$ cat src/rtl/mem_ctrl_pkg.sv
// Shared types and constants for the calculator-memory burst controller.
package mem_ctrl_pkg;

   typedef enum logic [1:0] {
      IDLE  = 2'd0,
      WR    = 2'd1,
      RD    = 2'd2,
      FLUSH = 2'd3
   } state_e;

   localparam logic RW_WRITE     = 1'b1;
   localparam logic RW_READ      = 1'b0;
   localparam int   RD_BUF_DEPTH = 2;

endpackage

$ cat src/rtl/rd_skid_fifo.sv
// rd_skid_fifo: 2-entry read-return buffer absorbing the memory's one-cycle read latency.
module rd_skid_fifo
   import mem_ctrl_pkg::*;
#(
   parameter int DATA_W = 32
) (
   input  logic              clk_i,
   input  logic              reset_i,
   input  logic              push_i,
   input  logic [DATA_W-1:0] push_data_i,
   input  logic              pop_i,
   output logic [DATA_W-1:0] pop_data_o,
   output logic [1:0]        occ_o
);

   // Single-bit pointers: depth is fixed at two entries.
   logic [DATA_W-1:0] mem_q [RD_BUF_DEPTH];
   logic              wptr_q, rptr_q;
   logic [1:0]        occ_q, occ_d;

   assign occ_d = occ_q + {1'b0, push_i} - {1'b0, pop_i};

   always_ff @(posedge clk_i) begin
      if (reset_i) begin
         for (int i = 0; i < RD_BUF_DEPTH; i++) mem_q[i] <= '0;
         wptr_q <= 1'b0;
         rptr_q <= 1'b0;
         occ_q  <= '0;
      end else begin
         if (push_i) begin
            mem_q[wptr_q] <= push_data_i;
            wptr_q        <= ~wptr_q;
         end
         if (pop_i) rptr_q <= ~rptr_q;
         occ_q <= occ_d;
      end
   end

   assign pop_data_o = mem_q[rptr_q];
   assign occ_o      = occ_q;

endmodule

$ cat src/rtl/mem_burst_ctrl.sv
// mem_burst_ctrl: burst front-end for the single-port calculator memory.
// Build option BOUNDARY_CHECK_EN rejects bursts that would run past the top address.
module mem_burst_ctrl
   import mem_ctrl_pkg::*;
#(
   parameter int ADDR_W = 8,
   parameter int DATA_W = 32,
   parameter int LEN_W  = 8
) (
   input  logic              Clk,
   input  logic              Reset,
   input  logic              Cmd_Valid,
   output logic              Cmd_Ready,
   input  logic              Cmd_RW,
   input  logic [ADDR_W-1:0] Cmd_Addr,
   input  logic [LEN_W-1:0]  Cmd_Len,
   input  logic [DATA_W-1:0] Wr_Data,
   input  logic              Wr_Valid,
   output logic              Wr_Ready,
   output logic [DATA_W-1:0] Rd_Data,
   output logic              Rd_Valid,
   input  logic              Rd_Ready,
   output logic [DATA_W-1:0] Mem_Din,
   output logic [ADDR_W-1:0] Mem_Addr,
   output logic              Mem_R_W,
   output logic              Mem_Valid,
   input  logic [DATA_W-1:0] Mem_Dout,
   output logic              Busy,
   output logic              Done,
   output logic              Err
);

   localparam logic [ADDR_W-1:0] ADDR_ONE = 1;
   localparam logic [LEN_W:0]    BEAT_ONE = 1;

   state_e            state_q, state_d;
   logic [ADDR_W-1:0] cur_q, cur_d, maddr_q;
   logic [LEN_W:0]    beats_q, beats_d;
   logic [DATA_W-1:0] mdin_q, fifo_data;
   logic [1:0]        occ;
   logic              inflight_q, done_q, done_d, mrw_q;
   logic              cmd_rdy, wr_rdy, rd_vld, pop, room, wr_beat, issue, mem_vld;

   assign cmd_rdy = (state_q == IDLE) && !Reset;
   assign wr_rdy  = (state_q == WR) && !Reset;
   assign rd_vld  = (occ != 2'd0) && !Reset;
   assign pop     = rd_vld && Rd_Ready;
   // A pop frees a slot in the same cycle, which keeps reads at one per cycle.
   assign room    = (({1'b0, occ} + {2'b00, inflight_q}) < 3'(RD_BUF_DEPTH)) || pop;

`ifdef BOUNDARY_CHECK_EN
   logic [ADDR_W+LEN_W:0] bnd_sum;
   logic                  bnd_ovf, err_q, err_d;
   assign bnd_sum = {{(LEN_W+1){1'b0}}, Cmd_Addr} + {{(ADDR_W+1){1'b0}}, Cmd_Len};
   assign bnd_ovf = |bnd_sum[ADDR_W+LEN_W:ADDR_W];
`endif

   always_comb begin
      state_d = state_q;
      cur_d   = cur_q;
      beats_d = beats_q;
      done_d  = 1'b0;
      wr_beat = 1'b0;
      issue   = 1'b0;
`ifdef BOUNDARY_CHECK_EN
      err_d   = 1'b0;
`endif
      case (state_q)
         IDLE: begin
            if (Cmd_Valid && cmd_rdy) begin
               cur_d   = Cmd_Addr;
               beats_d = {1'b0, Cmd_Len} + BEAT_ONE;
`ifdef BOUNDARY_CHECK_EN
               if (bnd_ovf) err_d = 1'b1;
               else         state_d = (Cmd_RW == RW_WRITE) ? WR : RD;
`else
               state_d = (Cmd_RW == RW_WRITE) ? WR : RD;
`endif
            end
         end
         WR: begin
            if (Wr_Valid && wr_rdy) begin
               wr_beat = 1'b1;
               cur_d   = cur_q + ADDR_ONE;
               beats_d = beats_q - BEAT_ONE;
               if (beats_q == BEAT_ONE) begin
                  state_d = IDLE;
                  done_d  = 1'b1;
               end
            end
         end
         RD: begin
            if (room && !Reset) begin
               issue   = 1'b1;
               cur_d   = cur_q + ADDR_ONE;
               beats_d = beats_q - BEAT_ONE;
               if (beats_q == BEAT_ONE) state_d = FLUSH;
            end
         end
         FLUSH: begin
            if (!inflight_q && (occ == 2'd0)) begin
               state_d = IDLE;
               done_d  = 1'b1;
            end
         end
         default: state_d = IDLE;
      endcase
   end

   always_ff @(posedge Clk) begin
      if (Reset) begin
         state_q    <= IDLE;
         cur_q      <= '0;
         beats_q    <= '0;
         inflight_q <= 1'b0;
         done_q     <= 1'b0;
         maddr_q    <= '0;
         mrw_q      <= RW_READ;
         mdin_q     <= '0;
      end else begin
         state_q    <= state_d;
         cur_q      <= cur_d;
         beats_q    <= beats_d;
         inflight_q <= issue;
         done_q     <= done_d;
         if (mem_vld) begin
            maddr_q <= cur_q;
            mrw_q   <= wr_beat ? RW_WRITE : RW_READ;
         end
         if (wr_beat) mdin_q <= Wr_Data;
      end
   end

`ifdef BOUNDARY_CHECK_EN
   always_ff @(posedge Clk) begin
      if (Reset) err_q <= 1'b0;
      else       err_q <= err_d;
   end
   assign Err = err_q;
`else
   assign Err = 1'b0;
`endif

   // Memory data returns the cycle after an issue, so inflight_q doubles as the push strobe.
   rd_skid_fifo #(.DATA_W(DATA_W)) u_rd_fifo (
      .clk_i       (Clk),
      .reset_i     (Reset),
      .push_i      (inflight_q),
      .push_data_i (Mem_Dout),
      .pop_i       (pop),
      .pop_data_o  (fifo_data),
      .occ_o       (occ)
   );

   assign mem_vld   = wr_beat || issue;
   assign Mem_Valid = mem_vld;
   assign Mem_R_W   = Reset ? RW_READ : (mem_vld ? (wr_beat ? RW_WRITE : RW_READ) : mrw_q);
   assign Mem_Addr  = Reset ? '0 : (mem_vld ? cur_q : maddr_q);
   assign Mem_Din   = Reset ? '0 : (wr_beat ? Wr_Data : mdin_q);
   assign Cmd_Ready = cmd_rdy;
   assign Wr_Ready  = wr_rdy;
   assign Rd_Valid  = rd_vld;
   assign Rd_Data   = fifo_data;
   assign Busy      = (state_q != IDLE);
   assign Done      = done_q;

endmodule

$ cat config.mk
export PLATFORM = ihp-sg13g2
export DESIGN_NAME = mem_burst_ctrl
export DESIGN_NICKNAME = d
export VERILOG_FILES = /design/src/rtl/mem_ctrl_pkg.sv /design/src/rtl/rd_skid_fifo.sv /design/src/rtl/mem_burst_ctrl.sv
export SDC_FILE = /design/constraint.sdc
export NUM_CORES = 1
export LEC_CHECK = 0
export BUFFER_PORTS_ARGS = -buffer_cell sg13g2_buf_2
export CAP_MARGIN = 20
export CORE_ASPECT_RATIO = 1.25
export CORE_UTILIZATION = 41
export DETAILED_ROUTE_END_ITERATION = 8
export PLACE_DENSITY = 0.65
export SYNTH_ARGS = -nofsm -noshare
export SYNTH_HDL_FRONTEND = slang
export SYNTH_SLANG_ARGS = --single-unit
$ cat constraint.sdc
create_clock -name Clk -period 3.8 [get_ports Clk]
set_clock_uncertainty 0.2 [all_clocks]
set_input_delay 0.95 -clock Clk [delete_from_list [all_inputs] [get_ports Clk]]
set_output_delay 0.95 -clock Clk [all_outputs]
set_load 0.01 [all_outputs]
# == Word-level counts from Yosys, hierarchy flattened ==
# Memories as Yosys holds them, arrays and structs flattened. A register that Yosys moved wholly into a read port is not among the register bits.
# Index checks and enable logic that the tools add are counted.
# word_totals
n_memories,1
ramBits,64
in_bits,86
reg_bits,66
output_inout_bits,80
wordCells,92
# classes
n_eq_ne,10
n_bitwise,2
order_cmp,1
add_sub_neg,6
n_reduce_logical,20
muxes,41
# mem_list
name,depth,word_bits,rd,rd_ports_with_merged_regs,write_ports,line,text
u_rd_fifo.mem_q,2,32,1,1,2,rd_skid_fifo.sv:17,logic [DATA_W-1:0] mem_q [RD_BUF_DEPTH];
# ops
op,count
$mux W32,3
$mux W8,5
$reduce_or A32 Y1,1
$mux W9,3
$pmux W9 S3,1
$pmux W8 S3,1
$mux W1,19
$mux W2,7
$add A8 B1 Y9 const B,1
$eq A9 B1 Y1 const B,1
$sub A9 B1 Y9 const B,1
$add A8 B1 Y8 const B,1
$logic_and A1 B1 Y1,8
$pmux W2 S4,1
$ne A2 B1 Y1 const B,3
$ne A2 B2 Y1 const B,3
$reduce_and A6 Y1,1
$eq A2 B2 Y1 const B,2
$logic_not A2 Y1,2
$reduce_and A4 Y1,1
$reduce_bool A2 Y1,2
$add A2 B1 Y3,1
$lt A3 B2 Y1 const B,1
$reduce_bool A3 Y1,1
other kinds (7),10

# == Logic depth before layout (Yosys ltp) ==
# Gate-level depths: netlist of run 1.
# depth
ltp_word,10
ltp_mapped,9
mapped_depth_nobuf,5

# == By module ==
# Synthesis of run 1 repeated with hierarchy kept, for this count alone.
# unflattened
cells_unflattened,710
hier_area_um2,12261.5
# by_module_without_submodules
module,area_each_um2,seq_area_each_um2,cells_per_inst,n_inst
rd_skid_fifo,6274.2,3380.2,339,1
mem_burst_ctrl,5987.4,3037.3,371,1

# == Worst setup path after synthesis of run 1 ==
# No wires, ideal clock.
# synth_path
kind,input -> output
start,in Reset
end,out Mem_Addr[2]
n_path_buf,2
required_time_ns,2.650
cell_stages,7
arrival_ns,1.668
setup_slack_ns,0.982
cell_sequence,buf_8 -> nor2_1 -> nand3_1 -> nand3_1 -> buf_4 -> mux2_1 -> and2_1
# synth_between
elab_chain_len,10
elab_cells_between_ends,14
classes_between,mux (6); reduce/logical (8)
# synth_rtl
item,line,text
start: declaration,mem_burst_ctrl.sv:11,"input logic Reset,"
$logic_not A1 Y1 *,"mem_burst_ctrl.sv:45, mem_burst_ctrl.sv:46, mem_burst_ctrl.sv:93",
$logic_and A1 B1 Y1,mem_burst_ctrl.sv:46,assign rd_vld = (occ != 2'd0) && !Reset;
$logic_and A1 B1 Y1,mem_burst_ctrl.sv:47,assign pop = rd_vld && Rd_Ready;
$logic_or A1 B1 Y1,mem_burst_ctrl.sv:49,"assign room = (({1'b0, occ} + {2'b00, inflight_q}) < 3'(RD_BUF_DEPTH)) || pop;"
$logic_and A1 B1 Y1,mem_burst_ctrl.sv:93,if (room && !Reset) begin
$mux W1,mem_burst_ctrl.sv:93,
$mux W1,mem_burst_ctrl.sv:68,case (state_q)
$logic_or A1 B1 Y1 *,mem_burst_ctrl.sv:155,assign mem_vld = wr_beat || issue;
named net Mem_Valid,mem_burst_ctrl.sv:26,"output logic Mem_Valid,"
$mux W8 * (2 in a row),-,
end: declaration,mem_burst_ctrl.sv:24,"output logic [ADDR_W-1:0] Mem_Addr,"
# Mark *: on every way through the listed nets, which the timed path passes. The rest lies on a longest branch.

# == Final worst setup path of run 1 ==
# layout_path
start,in Reset
end,out Mem_Addr[6]
# layout_between
elab_chain_len,10
elab_cells_between_ends,14
classes_between,mux (6); reduce/logical (8)
# layout_rtl
item,line
$logic_not A1 Y1,"mem_burst_ctrl.sv:45, mem_burst_ctrl.sv:46, mem_burst_ctrl.sv:93"
$logic_and A1 B1 Y1,mem_burst_ctrl.sv:46
$logic_and A1 B1 Y1,mem_burst_ctrl.sv:47
$logic_or A1 B1 Y1,mem_burst_ctrl.sv:49
$logic_and A1 B1 Y1,mem_burst_ctrl.sv:93
$mux W1,mem_burst_ctrl.sv:93
$mux W1,mem_burst_ctrl.sv:68
$logic_or A1 B1 Y1,mem_burst_ctrl.sv:155
$mux W8,-
$mux W8 *,-
# Mark *: on every way between the ends. The rest lies on a longest branch, timed or not.

==> impl_summary.txt, run 1 <==
----------------------------------------------------
[Power]
  Net Sw Power ... 670.6 uW
  Pwr Density ... 255.5 nW/um^2
  Leak ... 863.2 nW
  Internal power ... 3.294 mW
  Combinational fraction of design power ... 0.063
  Largest vdd supply drop ... 6.794 mV
  Power share of the sequential group ... 0.496
  Net Sw Frac ... 0.1691
  Clock power frac ... 0.441
  Total power ... 3.965 mW

[Timing]
  Endpoints failing setup ... 0
  RSZ-0062 raised after global routing ... false
  Upper clock frequency limit ... 304.3 MHz
  Least setup slack across all paths after layout ... 0.5142 ns
  Worst-case hold slack ... 0.09316 ns
  Actual slew at the worst max-slew pin ... 0.4917 ns
  Number of pins with negative max-slew slack in the final report ... 0
  Final period util ... 0.8647
  Number of hold violations in the final report ... 0
  Total negative slack ... 0 ns
  Final period demand of the worst path ... 3.286 ns
  Max-slew headroom ... 0.8039
  Max-fanout violation count ... 1

[Drt]
  Count of antenna-violating nets left after detailed routing ... 0
  Avg WL per Cell ... 22.77 um
  Detailed-routing iteration count for the pre-antenna-repair pass ... 4
  Violation count after the first detailed-route iteration ... 232
  Number of remaining DRC errors ... 0
  Sum of routed wire length over all layers ... 23.71 mm
  Detailed-route vias per instance ... 5.192
  Number of vias in the routed layout ... 5,405

[CTS]
  CTS tree ... done
  Number of CTS-inserted buffers ... 49
  Number of setup buffers added after CTS ... 0
  Root buf cell ... sg13g2_buf_8
  Number of sinks driven by the clock tree ... 131
  H-Tree Level Count ... 5
  Worst-Skew Late Latency ... 0.37 ns
  Worst-path clk slew ... 0.02 ns
  CTS Buffer Depth ... 3
  Count of instances resized after the clock tree is built ... 0
  Post-CTS Hold Buffers ... 0

[Setup path]
  Startpoint type of the worst setup path ... input pin
  WP data arrival ... 2.14 ns
  Launching point of the worst reg2reg path ... inflight_q
  Crit path from ... Reset
  WP data required ... 2.65 ns
  Kind of end point of the critical path ... output pin
  Worst Path Max Fanout ... 8
  Type of the setup path with the least slack ... in -> out

[Global route]
  Sum of overflow across all layers after global routing ... 0
  Maximum number of pins on one net before global-route repair ... 17
  Number of global-route vias before repair ... 5,825
  Antenna violations before repair ... 0
  GR Util All Layers ... 0.07627
  Global-route wire length before repair ... 36.81 mm

[Place]
  Post-DP Area ... 14,000 sq um
  Total placed cells including tap cells ... 989
  RD Place Congestion ... 0.5090
  Total half-perimeter wirelength after legalization and detailed placement ... 18.44 mm
  Worst slack at placement ... 0.5081 ns
  Total of buffers placed on input and output ports ... 164

[Yosys]
  Leading post-synthesis cells by instance count ... sg13g2_nand2_1, sg13g2_dfrbpq_1, sg13g2_o21ai_1
  Count of synthesis-stage warnings from yosys ... 1
  Top cell type by total area after synthesis ... sg13g2_dfrbpq_1
  Mapped Area ... 11,720 sq um
  Dominant synthesized flop cell ... sg13g2_dfrbpq_1
  Register area share after synthesis ... 0.5477
  Post-synthesis sequential element count ... 131
  Area share of the leading cell type in the synthesized netlist ... 0.5477
  Top cells by area in the synthesized netlist ... sg13g2_dfrbpq_1, sg13g2_nand2_1, sg13g2_o21ai_1
  Syn Inst Count ... 692
  Mean post-synth cell area ... 16.94 sq um
  Distinct cell type count after synthesis ... 32
  Most instantiated library cell after synthesis ... sg13g2_nand2_1

[Die]
  Width of the die ... 186.2 um
  Starting Density ... 0.4198
  Height of the die ... 224.0 um
  Core footprint ... 27,920 sq um
  Die area ... 41,720 sq um
  Number of standard-cell rows in the floorplan ... 49
  Tapcell Cnt ... 0
  IO Pins ... 166

[Worst hold path]
  Hold wc startpoint ... beats_q[8]
  Worst Hold Class ... reg -> reg

[Outcome]
  Run status ... finished with violations
  Violations in the final reports ... fanout limit

[Layout]
  Cell area after layout ... 15,520 sq um
  Layout area overhead ... 32.40%
  Final net count ... 1,126
  Share of the core filled with cells ... 0.5558
  Layout cell share with drive strength beyond 1 ... 0.2094
  Final cell count without fillers ... 1,041
  FILL cells ... 1,580
  Area of the multi-input gates ... 4429 sq um
  Antenna Diode Count ... 0
  Register area ... 6418 sq um

[Run]
  Max-cap viol count ... 0

----------------------------------------------------
==> power groups by stage <==
stage / Combinational (mW) / Clock, mW / Sequential [mW]
floorplan: 0.176 / 0 / 1.97
global placement: 0.247 / 0 / 1.98
detailed placement: 0.247 / 0 / 1.98
CTS: 0.249 / 1.78 / 1.97
global route: 0.281 / 1.84 / 1.97
finish: 0.248 / 1.75 / 1.97
==> cells in the final DEF, fill, tap and decap left out, drive strengths merged, types with 10 or more instances in the layout <==
master / synthesis / layout
buf: 59 / 275
tiehi: 1 / 131
dfrbpq: 131 / 131
a21oi: 28 / 28
a21o: 10 / 10
inv: 46 / 49
a22oi: 32 / 32
and2: 13 / 13
nor2: 22 / 22
mux2: 41 / 41
o21ai: 97 / 97
nand3: 16 / 16
nand2: 147 / 147
==> metal layers <==
metal | vias to the layer above | wire, um | part of all wire | track usage
Metal1 | 3003 | - | - | -
Metal2 | 2360 | 12720 | 0.54 | 0.1862
Metal5 | - | 0 | 0 | 0
Metal3 | 42 | 10470 | 0.44 | 0.1232
Metal4 | 0 | 517 | 0.022 | 0.0008264
==> worst max-delay path: stages <==
cell            delay (ns)
sg13g2_buf_2          0.10
sg13g2_buf_1          0.18
sg13g2_nor2_2         0.12
sg13g2_nand3_1        0.10
sg13g2_nand3_1        0.09
sg13g2_buf_1          0.22
sg13g2_mux2_1         0.21
sg13g2_and2_1         0.09
sg13g2_buf_2          0.08
==> worst paths after layout <==
| kind | slack (ns) | cells after the start | end |
|---|---|---|---|
| min reg2reg | 0.09 | 2 | beats_q[8] |
| min | 0.09 | 2 | beats_q[8] |
| max reg2reg | 1.94 | 7 | u_rd_fifo.mem_q[1][18] |
| max | 0.51 | 9 | Mem_Addr[6] |
==> registers in the layout, summed over array words and instances, names as in the netlist, named ones only <==
| signal | flops |
|---|---|
| maddr_q | 8 |
| state_q | 2 |
| mrw_q | 1 |
| u_rd_fifo.occ_o | 2 |
| Done | 1 |
| u_rd_fifo.mem_q | 64 |
| u_rd_fifo.rptr_q | 1 |
| u_rd_fifo.wptr_q | 1 |
| cur_q | 8 |
| beats_q | 9 |
| mdin_q | 32 |
| inflight_q | 1 |
==> kinds of logic (layout without fill, tap and decap cells) <==
group | after synthesis | in the layout | share of synthesized area
other cells | 2 | 132 | 0.001239
flops | 131 | 131 | 0.5477
buf+inv | 105 | 324 | 0.07324
simple gates | 230 | 230 | 0.1573
mux | 41 | 41 | 0.06348
xor+xnor | 10 | 10 | 0.01239
compound gates | 173 | 173 | 0.1447
==> final cells by class <==
cell class                      count  share of cell area
Inverter                           46             0.01614
Tie cell                          132             0.06174
Clock inverter                      3            0.001052
Sequential cell                   131              0.4136
Timing Repair Buffer              226              0.1251
Multi-Input combinational cell    454              0.2854
Clock buffer                       49             0.09694
No activity file was read; power rests on OpenSTA's default activity.
==> inputs of run 2 (changes only) <==
--- a/config.mk
+++ b/config.mk
@@ -8,9 +8,9 @@
 export BUFFER_PORTS_ARGS = -buffer_cell sg13g2_buf_2
 export CAP_MARGIN = 20
 export CORE_ASPECT_RATIO = 1.25
-export CORE_UTILIZATION = 41
+export CORE_UTILIZATION = 55
 export DETAILED_ROUTE_END_ITERATION = 8
-export PLACE_DENSITY = 0.65
+export PLACE_DENSITY = 0.84
 export SYNTH_ARGS = -nofsm -noshare
 export SYNTH_HDL_FRONTEND = slang
 export SYNTH_SLANG_ARGS = --single-unit
==> impl_summary.txt, run 2 (synthesis gave the netlist of run 1 again) <==
----------------------------------------------------
[Timing]
  Max-fanout violation count ... 1 (unchanged)
  Actual slew at the worst max-slew pin ... 0.4370 ns (-0.05475 ns)
  Number of pins with negative max-slew slack in the final report ... 0 (unchanged)
  Upper clock frequency limit ... 308.7 MHz (+1.4%)
  Final period util ... 0.8524 (-0.01229)
  RSZ-0062 raised after global routing ... false
  Endpoints failing setup ... 0 (unchanged)
  Number of hold violations in the final report ... 0 (unchanged)
  Final period demand of the worst path ... 3.239 ns (-0.04670 ns)
  Max-slew headroom ... 0.8257 (+0.02183)
  Total negative slack ... 0 ns (unchanged)

[Power]
  Clock power frac ... 0.440 (about the same)
  Pwr Density ... 256.1 nW/um^2 (+0.22%)
  Combinational fraction of design power ... 0.064 (about the same)
  Power share of the sequential group ... 0.496 (about the same)
  Leak ... 430.3 nW (-50%)
  Largest vdd supply drop ... 4.923 mV (-28%)
  Internal power ... 3.293 mW (about the same)
  Net Sw Power ... 674.1 uW (+0.52%)
  Net Sw Frac ... 0.1699 (+0.0007834)

[Drt]
  Violation count after the first detailed-route iteration ... 292 (+26%)
  Sum of routed wire length over all layers ... 24.83 mm (+4.7%)
  Sum of routed wire segments on Metal2 ... 14.08 mm (+11%)
  Count of antenna-violating nets left after detailed routing ... 0 (unchanged)
  DR WL Metal4 ... 893 um (+73%)
  Metal3 wire length ... 9.845 mm (-6.0%)
  Detailed-route vias per instance ... 5.563 (+7.1%)
  Number of vias in the routed layout ... 5,774 (+6.8%)
  Top Metal Used ... Metal5
  Avg WL per Cell ... 23.92 um (+5.0%)
  Detailed-routing iteration count for the pre-antenna-repair pass ... 5 (+1)
  Number of remaining DRC errors ... 0 (unchanged)

[Global route]
  GR Util All Layers ... 0.1024 (+0.02608)
  Global-route wire length before repair ... 38.50 mm (+4.6%)
  Antenna violations before repair ... 0 (unchanged)
  Sum of overflow across all layers after global routing ... 0 (unchanged)
  Number of global-route vias before repair ... 5,803 (-0.38%)
  Maximum number of pins on one net before global-route repair ... 17 (unchanged)

[Worst hold path]
  Hold-critical path depth ... 2 (unchanged)
  Terminating pin of the worst hold path ... u_rd_fifo.mem_q[1][16]
  Worst Hold Class ... reg -> reg
  Hold wc startpoint ... u_rd_fifo.mem_q[1][16]

[Layout]
  Largest registers ... u_rd_fifo.mem_q: 64 flops, mdin_q: 32 flops, beats_q: 9 flops
  Register containing the most flip-flops in the final layout ... u_rd_fifo.mem_q
  Largest register FFs ... 64 (unchanged)
  Area of the multi-input gates ... 4429 sq um (unchanged)
  Final net count ... 1,123 (-0.27%)
  Antenna Diode Count ... 0 (unchanged)
  Layout cell share with drive strength beyond 1 ... 0.2081 (-0.001322)
  Register area ... 6418 sq um (unchanged)
  Most frequent cells in the layout ... sg13g2_buf_2, sg13g2_nand2_1, sg13g2_dfrbpq_1, sg13g2_tiehi, sg13g2_o21ai_1
  Layout area overhead ... 32.19%
  Cell area after layout ... 15,490 sq um (-0.16%)
  FILL cells ... 896 (-43%)
  Most common library cell in the layout ignoring fill and taps ... sg13g2_buf_2

[Place]
  Total of buffers placed on input and output ports ... 164 (unchanged)
  Post-DP Area ... 13,970 sq um (-0.18%)
  Total half-perimeter wirelength after legalization and detailed placement ... 18.31 mm (-0.66%)
  RD Place Congestion ... 0.5019 (-1.4%)

[Setup path]
  Worst Path Max Fanout ... 8 (unchanged)
  Startpoint type of the worst setup path ... input pin
  Type of the setup path with the least slack ... in -> out
  WP data arrival ... 2.09 ns (-0.05 ns)
  Critical R2R Capture ... u_rd_fifo.mem_q[1][1]
  Launching point of the worst reg2reg path ... inflight_q
  Number of cells on the worst reg-to-reg path ... 7 (unchanged)
  WP data required ... 2.65 ns (about the same)
  Kind of end point of the critical path ... output pin
  Internal reg-to-reg setup slack ... 1.97 ns (+0.03 ns)

[CTS]
  CTS Buffer Depth ... 3 (unchanged)
  Root buf cell ... sg13g2_buf_8
  Worst-Skew Late Latency ... 0.36 ns (about the same)
  H-Tree Level Count ... 5 (unchanged)
  Number of sinks driven by the clock tree ... 131 (unchanged)
  Count of instances resized after the clock tree is built ... 0 (unchanged)
  Worst-path clk slew ... 0.02 ns (about the same)
  CTS tree ... done
  Number of CTS-inserted buffers ... 49 (unchanged)
  Number of setup buffers added after CTS ... 0 (unchanged)
  Post-CTS Hold Buffers ... 0 (unchanged)

[Die]
  Core footprint ... 20,650 sq um (-26%)
  Height of the die ... 198.2 um (-12%)
  Tapcell Cnt ... 0 (unchanged)
  Width of the die ... 165.6 um (-11%)
  Starting Density ... 0.5675 (+0.1477)
  Die area ... 32,810 sq um (-21%)
  Number of standard-cell rows in the floorplan ... 42 (-14%)
  IO Pins ... 166 (unchanged)

[Run]
  Max-cap viol count ... 0 (unchanged)

[Outcome]
  Run status ... finished with violations
  Violations in the final reports ... fanout limit

----------------------------------------------------
## run 2: cell type report
type / count / share of cell area
clock buffer: 49 / 0.09710
inverter: 46 / 0.01616
clock inverter: 3 / 0.001054
tie: 132 / 0.06184
sequential: 131 / 0.4143
timing repair buffer: 223 / 0.1237
multi-input combinational: 454 / 0.2859
## run 2: worst max path at each step
stage	start	to	slack, ns	cells past startpoint
floorplan	Reset	Mem_Addr[2]	0.98	7
global placement	Reset	Mem_Din[2]	0.58	8
detailed placement	Reset	Mem_Din[5]	0.55	8
CTS	Reset	Mem_Din[5]	0.56	8
global route	Reset	Mem_Din[20]	0.41	8
finish	Reset	Mem_Din[17]	0.56	8
## run 2: power by group through the flow
stage	combinational, mW	clock (mW)	sequential, mW
floorplan	0.176	0	1.97
finish	0.252	1.75	1.97
global placement	0.242	0	1.98
CTS	0.249	1.76	1.97
detailed placement	0.245	0	1.98
global route	0.281	1.83	1.97
## run 2: layer usage
layer   global-route usage  vias up
Metal1                   -     2997
Metal2              0.2808     2617
Metal3              0.1400      158
Metal4            0.002176        2
Metal5                   0        -
## run 2: stage by stage
stage	util	worst slack, ns	hold slack, ns	power [mW]	instances
CTS	0.7501	0.5560	0.09967	3.973	1038
floorplan	-	0.9821	0.07136	2.147	822
finish	0.7501	0.5609	0.09855	3.967	1038
global placement	0.6765	0.5794	0.08724	2.222	986
detailed placement	0.6765	0.5466	0.09257	2.227	986
global route	0.7501	0.4128	0.1137	4.079	1038
## run 2: critical path: stages
cell,delay (ns)
sg13g2_buf_2,0.10
sg13g2_nor2_1,0.13
sg13g2_and3_1,0.27
sg13g2_buf_1,0.17
sg13g2_buf_1,0.18
sg13g2_nand2_1,0.09
sg13g2_o21ai_1,0.07
sg13g2_buf_2,0.13
